## config.mk

```make
export PLATFORM = asap7
export DESIGN_NAME = circle_plotter
export DESIGN_NICKNAME = d
export VERILOG_FILES = /design/src/rtl/lab_pkg.sv /design/src/rtl/circle_octant_gen.sv /design/src/rtl/circle_plotter.sv
export SDC_FILE = /design/constraint.sdc
export NUM_CORES = 1
export LEC_CHECK = 0
export ABC_CLOCK_PERIOD_IN_PS = 1676
export CORE_MARGIN = 1
export CORE_UTILIZATION = 45
export CORNER = TC
export DETAILED_ROUTE_END_ITERATION = 8
export DONT_BUFFER_PORTS = 1
export PLACE_DENSITY = 0.66
export REMOVE_ABC_BUFFERS = 1
export SLEW_MARGIN = 10
export SYNTH_ARGS = -nofsm -noshare
export SYNTH_HDL_FRONTEND = slang
export SYNTH_SLANG_ARGS = --single-unit
```

## constraint.sdc

```tcl
# times in ps, capacitances in fF
create_clock -name clk -period 1676 [get_ports clk]
set_input_delay 83.8 -clock clk [delete_from_list [all_inputs] [get_ports clk]]
set_output_delay 83.8 -clock clk [all_outputs]
set_load 0.5 [all_outputs]
```

## src/rtl/lab_pkg.sv

```systemverilog
// Shared types and screen constants for the lab shape drawers.
package lab_pkg;

  typedef enum logic [2:0] {
    IDLE,
    CLEAR,
    INIT,
    PLOT,
    DONE
  } circle_state_t;

  localparam int DEFAULT_SCREEN_W = 160;
  localparam int DEFAULT_SCREEN_H = 120;
  localparam logic [2:0] BLACK = 3'b000;

  function automatic int max3(input int a, input int b, input int c);
    int m;
    m = (a > b) ? a : b;
    return (m > c) ? m : c;
  endfunction

endpackage

```

## src/rtl/circle_octant_gen.sv

```systemverilog
// Maps an octant slot and Bresenham offsets to a screen pixel plus a bounds flag.
module circle_octant_gen
  import lab_pkg::*;
#(
  parameter int SCREEN_W = DEFAULT_SCREEN_W,
  parameter int SCREEN_H = DEFAULT_SCREEN_H,
  parameter int X_W      = $clog2(SCREEN_W),
  parameter int Y_W      = $clog2(SCREEN_H),
  parameter int AW       = 10
) (
  input  logic [2:0]           slot,
  input  logic [X_W-1:0]       cx,
  input  logic [Y_W-1:0]       cy,
  input  logic signed [AW-1:0] ox,
  input  logic signed [AW-1:0] oy,
  output logic [X_W-1:0]       x,
  output logic [Y_W-1:0]       y,
  output logic                 in_bounds
);

  localparam logic signed [AW-1:0] W_LIM = AW'(SCREEN_W);
  localparam logic signed [AW-1:0] H_LIM = AW'(SCREEN_H);

  logic signed [AW-1:0] cx_s;
  logic signed [AW-1:0] cy_s;
  logic signed [AW-1:0] sx;
  logic signed [AW-1:0] sy;

  always_comb begin
    cx_s = $signed({{(AW-X_W){1'b0}}, cx});
    cy_s = $signed({{(AW-Y_W){1'b0}}, cy});
    sx   = '0;
    sy   = '0;
    case (slot)
      3'd0: begin sx = cx_s + ox; sy = cy_s + oy; end
      3'd1: begin sx = cx_s + oy; sy = cy_s + ox; end
      3'd2: begin sx = cx_s - ox; sy = cy_s + oy; end
      3'd3: begin sx = cx_s - oy; sy = cy_s + ox; end
      3'd4: begin sx = cx_s - ox; sy = cy_s - oy; end
      3'd5: begin sx = cx_s - oy; sy = cy_s - ox; end
      3'd6: begin sx = cx_s + ox; sy = cy_s - oy; end
      default: begin sx = cx_s + oy; sy = cy_s - ox; end
    endcase
    in_bounds = !sx[AW-1] && (sx < W_LIM) && !sy[AW-1] && (sy < H_LIM);
    x = sx[X_W-1:0];
    y = sy[Y_W-1:0];
  end

endmodule

```

## src/rtl/circle_plotter.sv

```systemverilog
// Bresenham circle/arc rasteriser with optional screen clear, driving the VGA pixel port.
module circle_plotter
  import lab_pkg::*;
#(
  parameter int SCREEN_W = DEFAULT_SCREEN_W,
  parameter int SCREEN_H = DEFAULT_SCREEN_H,
  parameter int R_W      = 8,
  parameter int X_W      = $clog2(SCREEN_W),
  parameter int Y_W      = $clog2(SCREEN_H)
) (
  input  logic           clk,
  input  logic           rst,
  input  logic           start,
  input  logic           skip_clear,
  input  logic [7:0]     octant_mask,
  input  logic [2:0]     colour,
  input  logic [X_W-1:0] centre_x,
  input  logic [Y_W-1:0] centre_y,
  input  logic [R_W-1:0] radius,
  output logic           done,
  output logic [X_W-1:0] vga_x,
  output logic [Y_W-1:0] vga_y,
  output logic [2:0]     vga_colour,
  output logic           vga_plot
);

  localparam int AW = max3(X_W, Y_W, R_W) + 2;
  localparam logic [X_W-1:0]       X_LAST = X_W'(SCREEN_W - 1);
  localparam logic [Y_W-1:0]       Y_LAST = Y_W'(SCREEN_H - 1);
  localparam logic signed [AW-1:0] ONE    = AW'(1);

  circle_state_t        state_q, state_d;
  logic [7:0]           mask_q, mask_d;
  logic [2:0]           colour_q, colour_d;
  logic [X_W-1:0]       cx_q, cx_d;
  logic [Y_W-1:0]       cy_q, cy_d;
  logic [R_W-1:0]       radius_q, radius_d;
  logic [X_W-1:0]       clr_x_q, clr_x_d;
  logic [Y_W-1:0]       clr_y_q, clr_y_d;
  logic signed [AW-1:0] ox_q, ox_d;
  logic signed [AW-1:0] oy_q, oy_d;
  logic signed [AW-1:0] crit_q, crit_d;
  logic [2:0]           slot_q, slot_d;
  logic                 done_q, done_d;
  logic [X_W-1:0]       vga_x_q, vga_x_d;
  logic [Y_W-1:0]       vga_y_q, vga_y_d;
  logic [2:0]           vga_colour_q, vga_colour_d;
  logic                 vga_plot_q, vga_plot_d;

  logic signed [AW-1:0] oy_inc;
  logic signed [AW-1:0] ox_dec;
  logic [X_W-1:0]       gen_x;
  logic [Y_W-1:0]       gen_y;
  logic                 gen_in;

  // The generator looks at next-cycle slot/offsets so the pixel lands in the output register on time.
  circle_octant_gen #(
    .SCREEN_W (SCREEN_W),
    .SCREEN_H (SCREEN_H),
    .X_W      (X_W),
    .Y_W      (Y_W),
    .AW       (AW)
  ) u_octant_gen (
    .slot      (slot_d),
    .cx        (cx_q),
    .cy        (cy_q),
    .ox        (ox_d),
    .oy        (oy_d),
    .x         (gen_x),
    .y         (gen_y),
    .in_bounds (gen_in)
  );

  always_comb begin
    state_d  = state_q;
    mask_d   = mask_q;
    colour_d = colour_q;
    cx_d     = cx_q;
    cy_d     = cy_q;
    radius_d = radius_q;
    clr_x_d  = clr_x_q;
    clr_y_d  = clr_y_q;
    ox_d     = ox_q;
    oy_d     = oy_q;
    crit_d   = crit_q;
    slot_d   = slot_q;
    done_d   = done_q;
    oy_inc   = oy_q + ONE;
    ox_dec   = ox_q - ONE;

    case (state_q)
      IDLE: begin
        done_d = 1'b0;
        if (start) begin
          mask_d   = octant_mask;
          colour_d = colour;
          cx_d     = centre_x;
          cy_d     = centre_y;
          radius_d = radius;
          clr_x_d  = '0;
          clr_y_d  = '0;
          state_d  = skip_clear ? INIT : CLEAR;
        end
      end

      CLEAR: begin
        if (clr_y_q == Y_LAST) begin
          clr_y_d = '0;
          if (clr_x_q == X_LAST) begin
            state_d = INIT;
          end else begin
            clr_x_d = clr_x_q + 1'b1;
          end
        end else begin
          clr_y_d = clr_y_q + 1'b1;
        end
      end

      INIT: begin
        ox_d    = $signed({{(AW-R_W){1'b0}}, radius_q});
        oy_d    = '0;
        crit_d  = ONE - ox_d;
        slot_d  = '0;
        state_d = PLOT;
      end

      PLOT: begin
        if (slot_q != 3'd7) begin
          slot_d = slot_q + 3'd1;
        end else begin
          slot_d = '0;
          oy_d   = oy_inc;
          if (crit_q[AW-1] || (crit_q == '0)) begin
            crit_d = crit_q + (oy_inc <<< 1) + ONE;
          end else begin
            ox_d   = ox_dec;
            crit_d = crit_q + ((oy_inc - ox_dec) <<< 1) + ONE;
          end
          if (oy_inc > ox_d) begin
            state_d = DONE;
            done_d  = 1'b1;
          end
        end
      end

      DONE: begin
        if (!start) begin
          state_d = IDLE;
          done_d  = 1'b0;
        end
      end

      default: begin
        state_d = IDLE;
        done_d  = 1'b0;
      end
    endcase
  end

  always_comb begin
    vga_x_d      = vga_x_q;
    vga_y_d      = vga_y_q;
    vga_colour_d = BLACK;
    vga_plot_d   = 1'b0;
    if (state_d == CLEAR) begin
      vga_x_d    = clr_x_d;
      vga_y_d    = clr_y_d;
      vga_plot_d = 1'b1;
    end else if (state_d == PLOT) begin
      vga_x_d      = gen_x;
      vga_y_d      = gen_y;
      vga_colour_d = colour_q;
      vga_plot_d   = mask_q[slot_d] && gen_in;
    end
  end

  always_ff @(posedge clk) begin
    if (rst) begin
      state_q      <= IDLE;
      mask_q       <= '0;
      colour_q     <= '0;
      cx_q         <= '0;
      cy_q         <= '0;
      radius_q     <= '0;
      clr_x_q      <= '0;
      clr_y_q      <= '0;
      ox_q         <= '0;
      oy_q         <= '0;
      crit_q       <= '0;
      slot_q       <= '0;
      done_q       <= 1'b0;
      vga_x_q      <= '0;
      vga_y_q      <= '0;
      vga_colour_q <= '0;
      vga_plot_q   <= 1'b0;
    end else begin
      state_q      <= state_d;
      mask_q       <= mask_d;
      colour_q     <= colour_d;
      cx_q         <= cx_d;
      cy_q         <= cy_d;
      radius_q     <= radius_d;
      clr_x_q      <= clr_x_d;
      clr_y_q      <= clr_y_d;
      ox_q         <= ox_d;
      oy_q         <= oy_d;
      crit_q       <= crit_d;
      slot_q       <= slot_d;
      done_q       <= done_d;
      vga_x_q      <= vga_x_d;
      vga_y_q      <= vga_y_d;
      vga_colour_q <= vga_colour_d;
      vga_plot_q   <= vga_plot_d;
    end
  end

  assign done       = done_q;
  assign vga_x      = vga_x_q;
  assign vga_y      = vga_y_q;
  assign vga_colour = vga_colour_q;
  assign vga_plot   = vga_plot_q;

endmodule

```

**Yosys cells after proc, flatten, opt, wreduce, memory -nomap -nowiden**

Cells that the tools add are included.
W data, S select, Z words.

- Flip-flop bits (word level): 105
- Bits in latches: 0
- Memory bits (writable): 0
- Memory bits (read-only): 0
- Input bits: 38
- Output and inout port bits: 20
- Logic and storage cells: 124
- Memories kept: 0

- Add/sub/neg operators: 19
- Multiply operators: 0
- Divide/modulo/power cells: 0
- $lt $le $gt $ge: 4
- Equality and inequality tests: 18
- Shift-type cells: 0
- Multiplexer cells: 41
- Bitwise operators: 2
- Reductions and logical operators: 23

Operators by type and width:

| cell | number |
|---|---|
| $mux W10 | 7 |
| $pmux W10 S2 | 3 |
| $pmux W10 S3 | 2 |
| $mux W8 | 5 |
| $add A10 B2 Y10 const B | 3 |
| $mux W7 | 4 |
| $mux W3 | 7 |
| $add A10 B10 Y10 | 2 |
| $add A8 B10 Y10 | 2 |
| $add A9 B10 Y10 | 2 |
| $sub A8 B10 Y10 | 2 |
| $sub A9 B10 Y10 | 2 |
| $pmux W8 S2 | 1 |
| $eq A3 B2 Y1 const B | 5 |
| $pmux W3 S5 | 1 |
| $pmux W7 S2 | 1 |
| $reduce_or A2 Y1 | 7 |
| $eq A3 B3 Y1 const B | 4 |
| $gt A10 B10 Y1 | 1 |
| $logic_not A10 Y1 | 1 |
| $lt A10 B8 Y1 const B | 1 |
| $lt A10 B9 Y1 const B | 1 |
| $sub A10 B2 Y10 const B | 1 |
| $eq A3 B1 Y1 const B | 3 |
| other kinds (24) | 39 |

**Depth between registers and ports, before layout**

Gate-level depths: netlist (run 1).

- Depth after elaboration: 16
- Mapped depth: 25
- Gate-level depth less buffers: 24

**Hierarchy**

From an unflattened synthesis (run 1), not the netlist that was laid out.

- Cell total of the unflattened synthesis: 1089
- Area, all modules: 132.795 µm²

By module, submodules not included:

| module | times used | cells each | area each (µm²) | sequential area each (µm²) |
|---|---|---|---|---|
| circle_plotter | 1 | 803 | 101.112 | 30.618 |
| circle_octant_gen | 1 | 286 | 31.682 | 0.000 |

**Worst setup path after synthesis (run 1)**

Ideal clock, no wire load.

- Path kind: register -> register
- Start point: register oy_q[0]
- End point: register crit_q[9]
- Setup time: 20.1 ps
- Arrival time: 702.8 ps
- Data required time: 1655.9 ps
- Setup slack: 953.0 ps
- Stages on the path, launching flop included: 24
- Clock period less this slack: 723.0 ps
- Cell sequence: DFFHQNx1 > BUFx2 > XNOR2x2 > INVx1 > FAx1 > INVx1 > FAx1 > INVx1 > FAx1 > INVx1 > FAx1 > FAx1 > FAx1 > INVx1 > FAx1 > FAx1 > XNOR2x2 > XNOR2x2 > XNOR2x2 > AND2x2 > AO21x1 > XNOR2x2 > OAI21x1 > OA211x2

- Cells in the longest elaborated chain, start to end: 7
- Elaborated cells on any way between the ends: 9

Ends and longest elaborated chain:

| item | RTL line | text |
|---|---|---|
| from (decl) | circle_plotter.sv:41 | `logic signed [AW-1:0] oy_q, oy_d;` |
| from (signal assigned) | circle_plotter.sv:206 | `oy_q <= oy_d;` |
| $add A10 B2 Y10 (*) | circle_plotter.sv:88 | `oy_inc = oy_q + ONE;` |
| $sub A9 B9 Y9 | circle_plotter.sv:137 | `crit_d = crit_q + ((oy_inc - ox_dec) <<< 1) + ONE;` |
| $add A10 B10 Y10 | circle_plotter.sv:137 |  |
| $add A10 B2 Y10 | circle_plotter.sv:137 |  |
| $mux W10 (*) | circle_plotter.sv:133 | `if (crit_q[AW-1] \|\| (crit_q == '0)) begin` |
| $mux W10 (*) | circle_plotter.sv:128 | `if (slot_q != 3'd7) begin` |
| $pmux W10 S2 (*) | circle_plotter.sv:91 | `case (state_q)` |
| to (signal assigned) | circle_plotter.sv:207 | `crit_q <= crit_d;` |
| to (decl) | circle_plotter.sv:42 | `logic signed [AW-1:0] crit_q, crit_d;` |

Mark *: on every way between the ends. The rest lies on a longest branch, timed or not. The select of a mux whose other input is x is not followed.
A chain may end at the register's enable or synchronous reset.

**Worst setup path in the final report (run 1)**

- Start point: register state_q[2]
- End point: register vga_plot_q (netlist: vga_plot)

- Cells in the longest elaborated chain, start to end: 12
- Elaborated cells on any way between the ends: 52

Ends and longest elaborated chain:

| item | RTL line | text |
|---|---|---|
| from (decl) | circle_plotter.sv:32 | `circle_state_t state_q, state_d;` |
| from (signal assigned) | circle_plotter.sv:197 | `state_q <= state_d;` |
| parallel branches: the longest is 11 deep, another holds $add A9 B10 Y10 | -- |  |
| $mux W1 (*) | circle_plotter.sv:165 | `if (state_d == CLEAR) begin` |
| to (signal assigned) | circle_plotter.sv:213 | `vga_plot_q <= vga_plot_d;` |
| to (decl) | circle_plotter.sv:48 | `logic vga_plot_q, vga_plot_d;` |

Every way passes the cells marked *. The select of a mux whose other input is x is not followed.

==> summary.md, run 1 <==
| Metric | Value |
|---|---|
| Maxcap violations | 0 |
| Post-route ant nets | 0 |
| Most common cell after layout, fill and taps aside | DFFHQNx1 |
| DP Wirelength | 2360 um |
| Final hold viol count | 0 |
| Worst R2R End | vga_plot$_SDFF_PP0_ |
| Synth Instances | 1099 |
| Initial DRC Count | between 200 and 300 |
| I/O Buffers | 0 |
| Die area | approximately 380 um^2 |
| Sequential fraction of the synthesis area | 0.224 |
| Share of cells above drive strength 1 | 0.331 |
| CP Class | flop to flop |
| Post-synth cell types | 47 |
| Most frequent cells in the layout | DFFHQNx1, INVx1, NAND2x1 |
| Antenna diode count | 0 |
| Worst r2r path cells | 19 |
| Critical Path Sink Type | flop |
| Post-synth top area share | 0.224 |
| Die W | slightly below 20 um |
| Clock Path Buffers | 2 |
| FMAX | between 1 and 1.5 GHz |
| Cts repair resizes | 0 |
| Critical Path Fanout Max | 19 |
| Worst vdd ir | ~730 uV |
| CTS buffer count | 9 |
| Clock sink count | between 100 and 150 |
| Tmin final | around 800 ps |
| Via count of the routed design | a little over 10000 |
| Vias in the first global route | 8812 |
| Post-CTS Setup Bufs | 0 |
| Reg power frac | 0.330 |
| Clk root buf | BUFx4 |
| Row count | 64 |
| Gr ovfl total | 0 |
| Global-route wire length before repair | around 4800 um |
| Die height | 19.4 um |
| Post-synth ARST share | 0 |
| Worst clock skew | 7.93 ps |
| YS warnings | 1 |
| Primary FF master, synth | DFFHQNx1 |
| Worst Max-Slew Pin Slew | between 200 and 300 ps |
| Area grow syn2layout | 0.417% |
| Register bit total from synthesis | between 100 and 150 |
| Required @ worst endpoint | around 1700 ps |
| Pins Over Slew Limit | 0 |
| Combinational power share | 0.505 |
| Largest cells by area after synthesis | DFFHQNx1, XNOR2x2, OA211x2, NAND2x1, AO21x1 |
| Status | completed |
| GRT Resource Usage Total | 0.0992 |
| Setup_tns | 0 ps |
| DRT Pass-1 Iters | 4 |
| DRC viols | 0 |
| Switching Power | roughly 0.11 mW |
| Overall power | between 0.2 and 0.3 mW |
| RSZ-0062 raised after global routing | false |
| Final hold slack | between 5 and 6 ps |
| Reg2reg setup slack | 866 ps |
| Clock share of power | 0.165 |
| Number of placed I/O pins | 58 |
| Mapped Avg Cell Area | 0.124 um^2 |
| Largest net degree at the start of global routing | 78 |
| P_int | ~0.17 mW |
| Min-Delay Path Depth | 1 |
| Startpoint Class | flop |
| Leading area contributor after synthesis | DFFHQNx1 |
| Slew Limit Headroom | 0.152 |
| Clock Pin Slew Worst Setup and Hold Paths | between 30 and 40 ps |
| Via/cell ratio | 8.55 |
| Netlist Area Pre-Place | approximately 140 um^2 |
| CTS tree | built |
| Hold Crit Class | input port to flop |
| Final Wtd Congestion | 0.600 |
| CORE AREA | between 300 and 400 um^2 |
| Hold buffer count at cts | 0 |
| Post-DR wirelength/cell | roughly 2.7 um |
| Period Utilization, post-route | 0.483 |
| # setup viols final | 0 |
| Arrival @ worst endpoint | between 800 and 900 ps |
| Sw Ratio | 0.395 |
| Worst setup path endpoint | vga_plot$_SDFF_PP0_ |
| Final instance area | 137 um^2 |
| Starting density of the core | 0.454 |
| CP startpoint | state_q[2]$_SDFF_PP0_ |
| Final WL | 3140 um |
| Power Dens Cells | between 2000 and 2500 nW/um^2 |
| Worst skew pair latency | ~74 ps |
| H-tree depth | 3 |
| Leakage power | between 100 and 150 nW |
| RR Startpoint | state_q[2]$_SDFF_PP0_ |
| Final Net Count | between 1000 and 1500 |
| Post-DP Area | ~130 um^2 |
==> per-layer routing <==
metal / vias to the layer above / global-route usage / wire length [um]
M7: - / 0 / 0
M6: 0 / 0 / 1
M5: 8 / 0.0215 / 80
M4: 81 / 0.0182 / 285
M3: 605 / 0.203 / 1560
M2: 5618 / 0.237 / 1220
M1: 3755 / - / -
==> power by group through the flow <==
stage	registers [mW]	clock network (mW)	logic (mW)
after floorplan	0.0962	0	0.129
after global placement	0.0980	0	0.143
after detailed placement	0.0980	0	0.144
after CTS	0.0947	0.0475	0.144
after global routing	0.0952	0.0500	0.151
final	0.0946	0.0474	0.145
==> Yosys cell counts, types with 8 or more instances <==
library cell / n
DFFHQNx1: 105
INVx1: 102
NAND2x1: 84
AO21x1: 69
OA211x2: 66
XNOR2x2: 62
AND2x2: 55
BUFx2: 53
OR3x1: 50
NOR2x1: 49
AND3x1: 43
OA21x2: 37
OR2x2: 26
OR4x1: 26
FAx1: 23
OAI21x1: 22
AOI21x1: 20
OAI22x1: 18
MAJx2: 16
AND4x1: 15
XOR2x2: 15
AO32x1: 13
AO22x1: 12
AO31x2: 10
AO221x1: 9
BUFx3: 9
OA31x2: 9
OA22x2: 8
==> final cells by class <==
type / count / area, um^2
fillers: 1507 / 163
multi-input cells: 820 / 95.7
flip-flops and latches: 105 / 30.6
inverters: 105 / 4.65
well taps: 128 / 3.73
clock buffers: 13 / 1.62
clock inverters: 3 / 0.569
repair buffers: 3 / 0.248
==> registers in the layout, indices dropped and copies added, names as in the netlist, 7 cells and up <==
signal    count
clr_x_q       8
cx_q          8
oy_q         10
vga_y         7
mask_q        8
clr_y_q       7
cy_q          7
radius_q      8
ox_q         10
vga_x         8
crit_q       10
==> through the flow <==
stage | cells | setup WS [ps] | util
after floorplan | 1030 | 949 | -
after global placement | 1160 | 901 | 0.449
after detailed placement | 1160 | 887 | 0.449
after CTS | 1176 | 881 | 0.456
after global routing | 1177 | 844 | 0.456
final | 1177 | 866 | 0.456
==> how the worst min path moves through the flow <==
stage	endpoint	slack, ps	startpoint
4_1_cts	vga_x[0]$_SDFFE_PP0P_	0.1	rst
5_1_grt	vga_y[6]$_SDFFE_PP0P_	2	rst
3_3_place_gp	vga_x[0]$_SDFFE_PP0P_	52	vga_x[0]$_SDFFE_PP0P_
6_report	clr_x_q[6]$_SDFF_PP0_	6	rst
2_1_floorplan	vga_x[0]$_SDFFE_PP0P_	50	vga_x[0]$_SDFFE_PP0P_
3_5_place_dp	vga_x[4]$_SDFFE_PP0P_	53	vga_x[4]$_SDFFE_PP0P_
==> kinds of logic (layout without fill, tap and decap cells) <==
| family | Yosys count | count (layout) | synth area share |
|---|---|---|---|
| simple gates | 380 | 380 | 0.261 |
| compound gates | 322 | 322 | 0.297 |
| buf+inv | 174 | 124 | 0.0751 |
| flops | 105 | 105 | 0.224 |
| xor+xnor | 79 | 79 | 0.0930 |
| fa+ha+maj | 39 | 39 | 0.0498 |
==> critical path, cell delays in order (launching register included) <==
cell      delay (ps)
DFFHQNx1         106
INVx1             57
OR3x1             55
NAND2x1           86
NAND2x1           45
AO22x1            39
AO22x1            27
OA21x2            18
AO21x1            28
FAx1              46
INVx1             22
OR3x1             35
OR3x1             31
AND5x1            30
MAJx2             36
OA21x2            26
MAJx2             29
AO32x1            28
AO32x1            29
AO32x1            29
Power figures use the tool's default switching activity.
==> inputs of run 2 (changes only) <==
--- a/config.mk
+++ b/config.mk
@@ -5,7 +5,8 @@
 export SDC_FILE = /design/constraint.sdc
 export NUM_CORES = 1
 export LEC_CHECK = 0
-export ABC_CLOCK_PERIOD_IN_PS = 1676
+export ABC_AREA = 1
+export ABC_CLOCK_PERIOD_IN_PS = 780
 export CORE_MARGIN = 1
 export CORE_UTILIZATION = 45
 export CORNER = TC
==> constraint.sdc (replaced) <==
# times in ps, capacitances in fF
create_clock -name clk -period 780 [get_ports clk]
set_input_delay 39 -clock clk [delete_from_list [all_inputs] [get_ports clk]]
set_output_delay 39 -clock clk [all_outputs]
set_load 0.5 [all_outputs]
==> run 2 against run 1 <==
Against the previous run:
- clock-buffer cell count shrank 2
- power grew 110%
- routed wire length decreased by 3.4%
- first-iteration DRC count is 28% lower
- cell count increased by 18%
- global-route usage fell by 0.13 points
- critical path depth is 2 higher
- setup slack got worse by 770 ps
- sequential share of layout area shrank 1.7 points
- clock skew down 1.2 ps
- combinational power increased by 100%
- final area grew 8.1%
- largest power group unchanged
==> summary.md, run 2 <==
| Metric | Value |
|---|---|
| Status | completed |
| Final Net Count | 1317 (+19%) |
| Number of placed I/O pins | 58 (unchanged) |
| Area grow syn2layout | 7.25% |
| Die W | 19.5 um (+0.54%) |
| Sw Ratio | 0.428 (+0.0326) |
| Most frequent cells after synthesis | INVx1, NAND2x1, NOR2x1 |
| CTS buffer count | 9 (unchanged) |
| Most common cell after layout, fill and taps aside | INVx1 |
| CORE AREA | 302 um^2 (+0.62%) |
| Xor/xnor share of the synthesized area | 0.0629 (-0.0301) |
| M2 GRT Util | 0.244 (+0.00759) |
| Combinational power share | 0.502 (-0.003) |
| Power Dens Cells | 3990 nW/um^2 (+91%) |
| I/O Buffers | 0 (unchanged) |
| CP Class | flop to flop |
| Final Wtd Congestion | 0.589 (-1.9%) |
| Primary FF master, synth | DFFHQNx1 |
| Top-count cell post-synth | INVx1 |
| Global-route wire length before repair | 4780 um (-0.73%) |
| Period Utilization, post-route | 0.876 (+0.393) |
| Sequential fraction of the synthesis area | 0.222 (-0.00267) |
| Die height | 19.5 um (+0.54%) |
| FMAX | 1.46 GHz (+19%) |
| Post-synth cell types | 43 (-8.5%) |
| Reg2reg setup slack | 97 ps (-770 ps) |
| Compound-Gate Fraction of Synth Area | 0.309 (+0.0120) |
| Post-DR wirelength/cell | 2.19 um (-18%) |
| YS warnings | 1 (unchanged) |
| Startpoint Class | flop |
| Arrival @ worst endpoint | 758 ps (-122 ps) |
| Worst Max-Slew Pin Slew | 240 ps (-31.8 ps) |
| Post-synth ARST share | 0 (unchanged) |
| Post-synth top area share | 0.222 (-0.00267) |
| Tmin final | 683 ps (-126 ps) |
| Simple-gate share of the synthesized area | 0.283 (+0.0221) |
| Switching Power | 0.253 mW (+120%) |
| Max incr delay on CP | 84 ps (-23 ps) |
| Mapped Avg Cell Area | 0.116 um^2 (-6.3%) |
| Setup_tns | 0 ps (unchanged) |
| Worst vdd ir | 1220 uV (+67%) |
| Fillers | 1629 (+8.1%) |
| Antenna diode count | 0 (unchanged) |
| Vias in the first global route | 9095 (+3.2%) |
| Clock Path Buffers | 2 (unchanged) |
| CP cell instances | INVx2 > NOR2x2 > OAI21x1 > NAND2x2 > INVx5 > NAND2x2 > NAND2x1 > OAI21x1 > AOI21x1 > OR2x2 > FAx1 > FAx1 > FAx1 > NAND3x1 > AOI21x1 > XOR2x1 > NOR2x1 > OAI21x1 > NOR2x1 > NAND2x1 > AOI21x1 |
| Share of cells above drive strength 1 | 0.269 (-0.0620) |
| Overall power | 0.592 mW (+110%) |
| Maxcap violations | 0 (unchanged) |
| Leakage power | 134 nW (+6.8%) |
| Starting density of the core | 0.457 (+0.00265) |
| Slew Limit Headroom | 0.251 (+0.0993) |
| Hold Crit Class | input port to flop |
| Register bit total from synthesis | 105 (unchanged) |
| Clock share of power | 0.172 (+0.007) |
| Via count of the routed design | 10102 (+0.35%) |
| Pins Over Slew Limit | 0 (unchanged) |
| Row count | 64 (unchanged) |
| Final hold viol count | 0 (unchanged) |
| Synth Instances | 1187 (+8.0%) |
| Clock sink count | 105 (unchanged) |
| Largest cells by area after synthesis | DFFHQNx1, AOI21x1, NAND2x1, NOR2x1, OAI21x1 |
| Cts repair resizes | 0 (unchanged) |
| Clock Pin Slew Worst Setup and Hold Paths | 35 ps (+2 ps) |
| Die area | 381 um^2 (+1.1%) |
| Leading area contributor after synthesis | DFFHQNx1 |
| Multi-input logic area | 95.5 um^2 (-0.23%) |
| DP Wirelength | 2360 um (about the same) |
| Worst skew pair latency | 72 ps (-2 ps) |
| Gr ovfl total | 0 (unchanged) |
| Initial DRC Count | 213 (-28%) |
| # setup viols final | 0 (unchanged) |
| DRC viols | 0 (unchanged) |
| DRT Pass-1 Iters | 4 (unchanged) |
| GRT Resource Usage Total | 0.0979 (-0.00128) |
| P_int | 0.339 mW (+95%) |
| GRT Max-Usage Layer | M2 |
| Worst clock skew | 6.68 ps (-1.25 ps) |
| Area share of fa/ha/maj cells after synthesis | 0.0359 (-0.0139) |
| Final WL | 3040 um (-3.4%) |
| Post-route ant nets | 0 (unchanged) |
| Largest net degree at the start of global routing | 59 (-24%) |
| Biggest regs | crit_q (10), ox_q (10), oy_q (10) |
| Critical Path Fanout Max | 10 (-9) |
| FF+latch area | 30.6 um^2 (unchanged) |
| Slowest cell on crit path | DFFHQNx1 |
| Via/cell ratio | 7.27 (-15%) |
| Combinational family with the most area after synthesis | compound AO/OA/AOI/OAI gates |
| GR Util M4 | 0.0205 (+0.00222) |
| Critical Path Sink Type | flop |
| Netlist Area Pre-Place | 138 um^2 (+1.2%) |
| Post-CTS Setup Bufs | 0 (unchanged) |
| Required @ worst endpoint | 855 ps (-891 ps) |
| Clk root buf | BUFx4 |
| RSZ-0062 raised after global routing | false |
| CTS tree | built |
| Reg power frac | 0.326 (-0.004) |
| Routing usage on M3 | 0.194 (-0.00858) |
| H-tree depth | 3 (unchanged) |
| Most frequent cells in the layout | INVx1, NAND2x1, NOR2x1 |
## run 2: cell count changes in the layout (fill, tap and decap cells not counted), moves of 31 or more
cell,previous run,this run
BUFx2,3,89
INVx1,101,183
AOI21x1,20,97
NOR2x1,49,118
OAI21x1,22,86
XNOR2x2,62,6
OA211x2,66,17
NAND2x1,84,129
OR3x1,50,12
XOR2x2,15,46
## run 2: final timing paths
path,start,end,depth (start not counted)
max reg2reg,state_q[2]$_SDFF_PP0_,vga_plot$_SDFF_PP0_,21
max,state_q[2]$_SDFF_PP0_,vga_plot$_SDFF_PP0_,21
min reg2reg,vga_y[4]$_SDFFE_PP0P_,vga_y[4]$_SDFFE_PP0P_,1
min,centre_x[1],cx_q[1]$_SDFFE_PP0P_,3
## run 2: cell families after synthesis
| logic type | count (synthesis) |
|---|---|
| compound gates | 373 |
| simple gates | 393 |
| flops | 105 |
| xor+xnor | 54 |
| fa+ha+maj | 25 |
| buf+inv | 237 |
## run 2: power groups by stage
| stage | clock network [mW] | logic, mW | registers, mW |
|---|---|---|---|
| after floorplan | 0 | 0.252 | 0.198 |
| after detailed placement | 0 | 0.284 | 0.200 |
| after global routing | 0.106 | 0.312 | 0.194 |
| final | 0.102 | 0.297 | 0.193 |
| after CTS | 0.103 | 0.297 | 0.193 |
| after global placement | 0 | 0.283 | 0.200 |
## run 2: repair_timing
| action | 4_1_cts | 5_1_grt |
|---|---|---|
| hold buffers | 81 | 8 |
| endpoints found under the hold margin | 72 | 8 |
| endpoints found under the setup margin | 0 | 0 |
## run 2: per-layer routing
| metal | part of all wire | vias to the layer above | wire, um |
|---|---|---|---|
| M7 | 0 | - | 0 |
| M5 | 0.016 | 0 | 49 |
| M2 | 0.43 | 5609 | 1290 |
| M4 | 0.077 | 45 | 235 |
| M3 | 0.48 | 497 | 1460 |
| M6 | 0 | 0 | 0 |
| M1 | - | 3951 | - |
## run 2: final cells by class
cell class                 count  share of cell area
clock buffer                  11             0.00994
multi-input combinational    845               0.644
timing repair buffer          96              0.0483
tap                          128              0.0252
inverter                     199              0.0610
sequential                   105               0.207
clock inverter                 5             0.00492
## run 2: worst max-delay path, delay by kind of cell, from the launching register on
family,cells,cell delay [ps]
and+or+nand+nor,9,244
adders and majority gates,3,108
DFF,1,84
buffers and inverters,2,44
AOI/OAI and AO/OA,6,167
xor gates and xnor gates,1,30
## run 2: through the flow
step / std cells / setup WS (ps) / hold slack, ps / util / instance area (um^2)
floorplan: 1149 / 108 / 33.7 / - / 135
global placement: 1284 / 114 / 47.1 / 0.462 / 140
detailed placement: 1284 / 99.7 / 47.7 / 0.462 / 140
CTS: 1381 / 99.3 / 0.0661 / 0.488 / 148
global route: 1389 / 66.2 / 0.111 / 0.490 / 148
finish: 1389 / 96.9 / 2.81 / 0.490 / 148
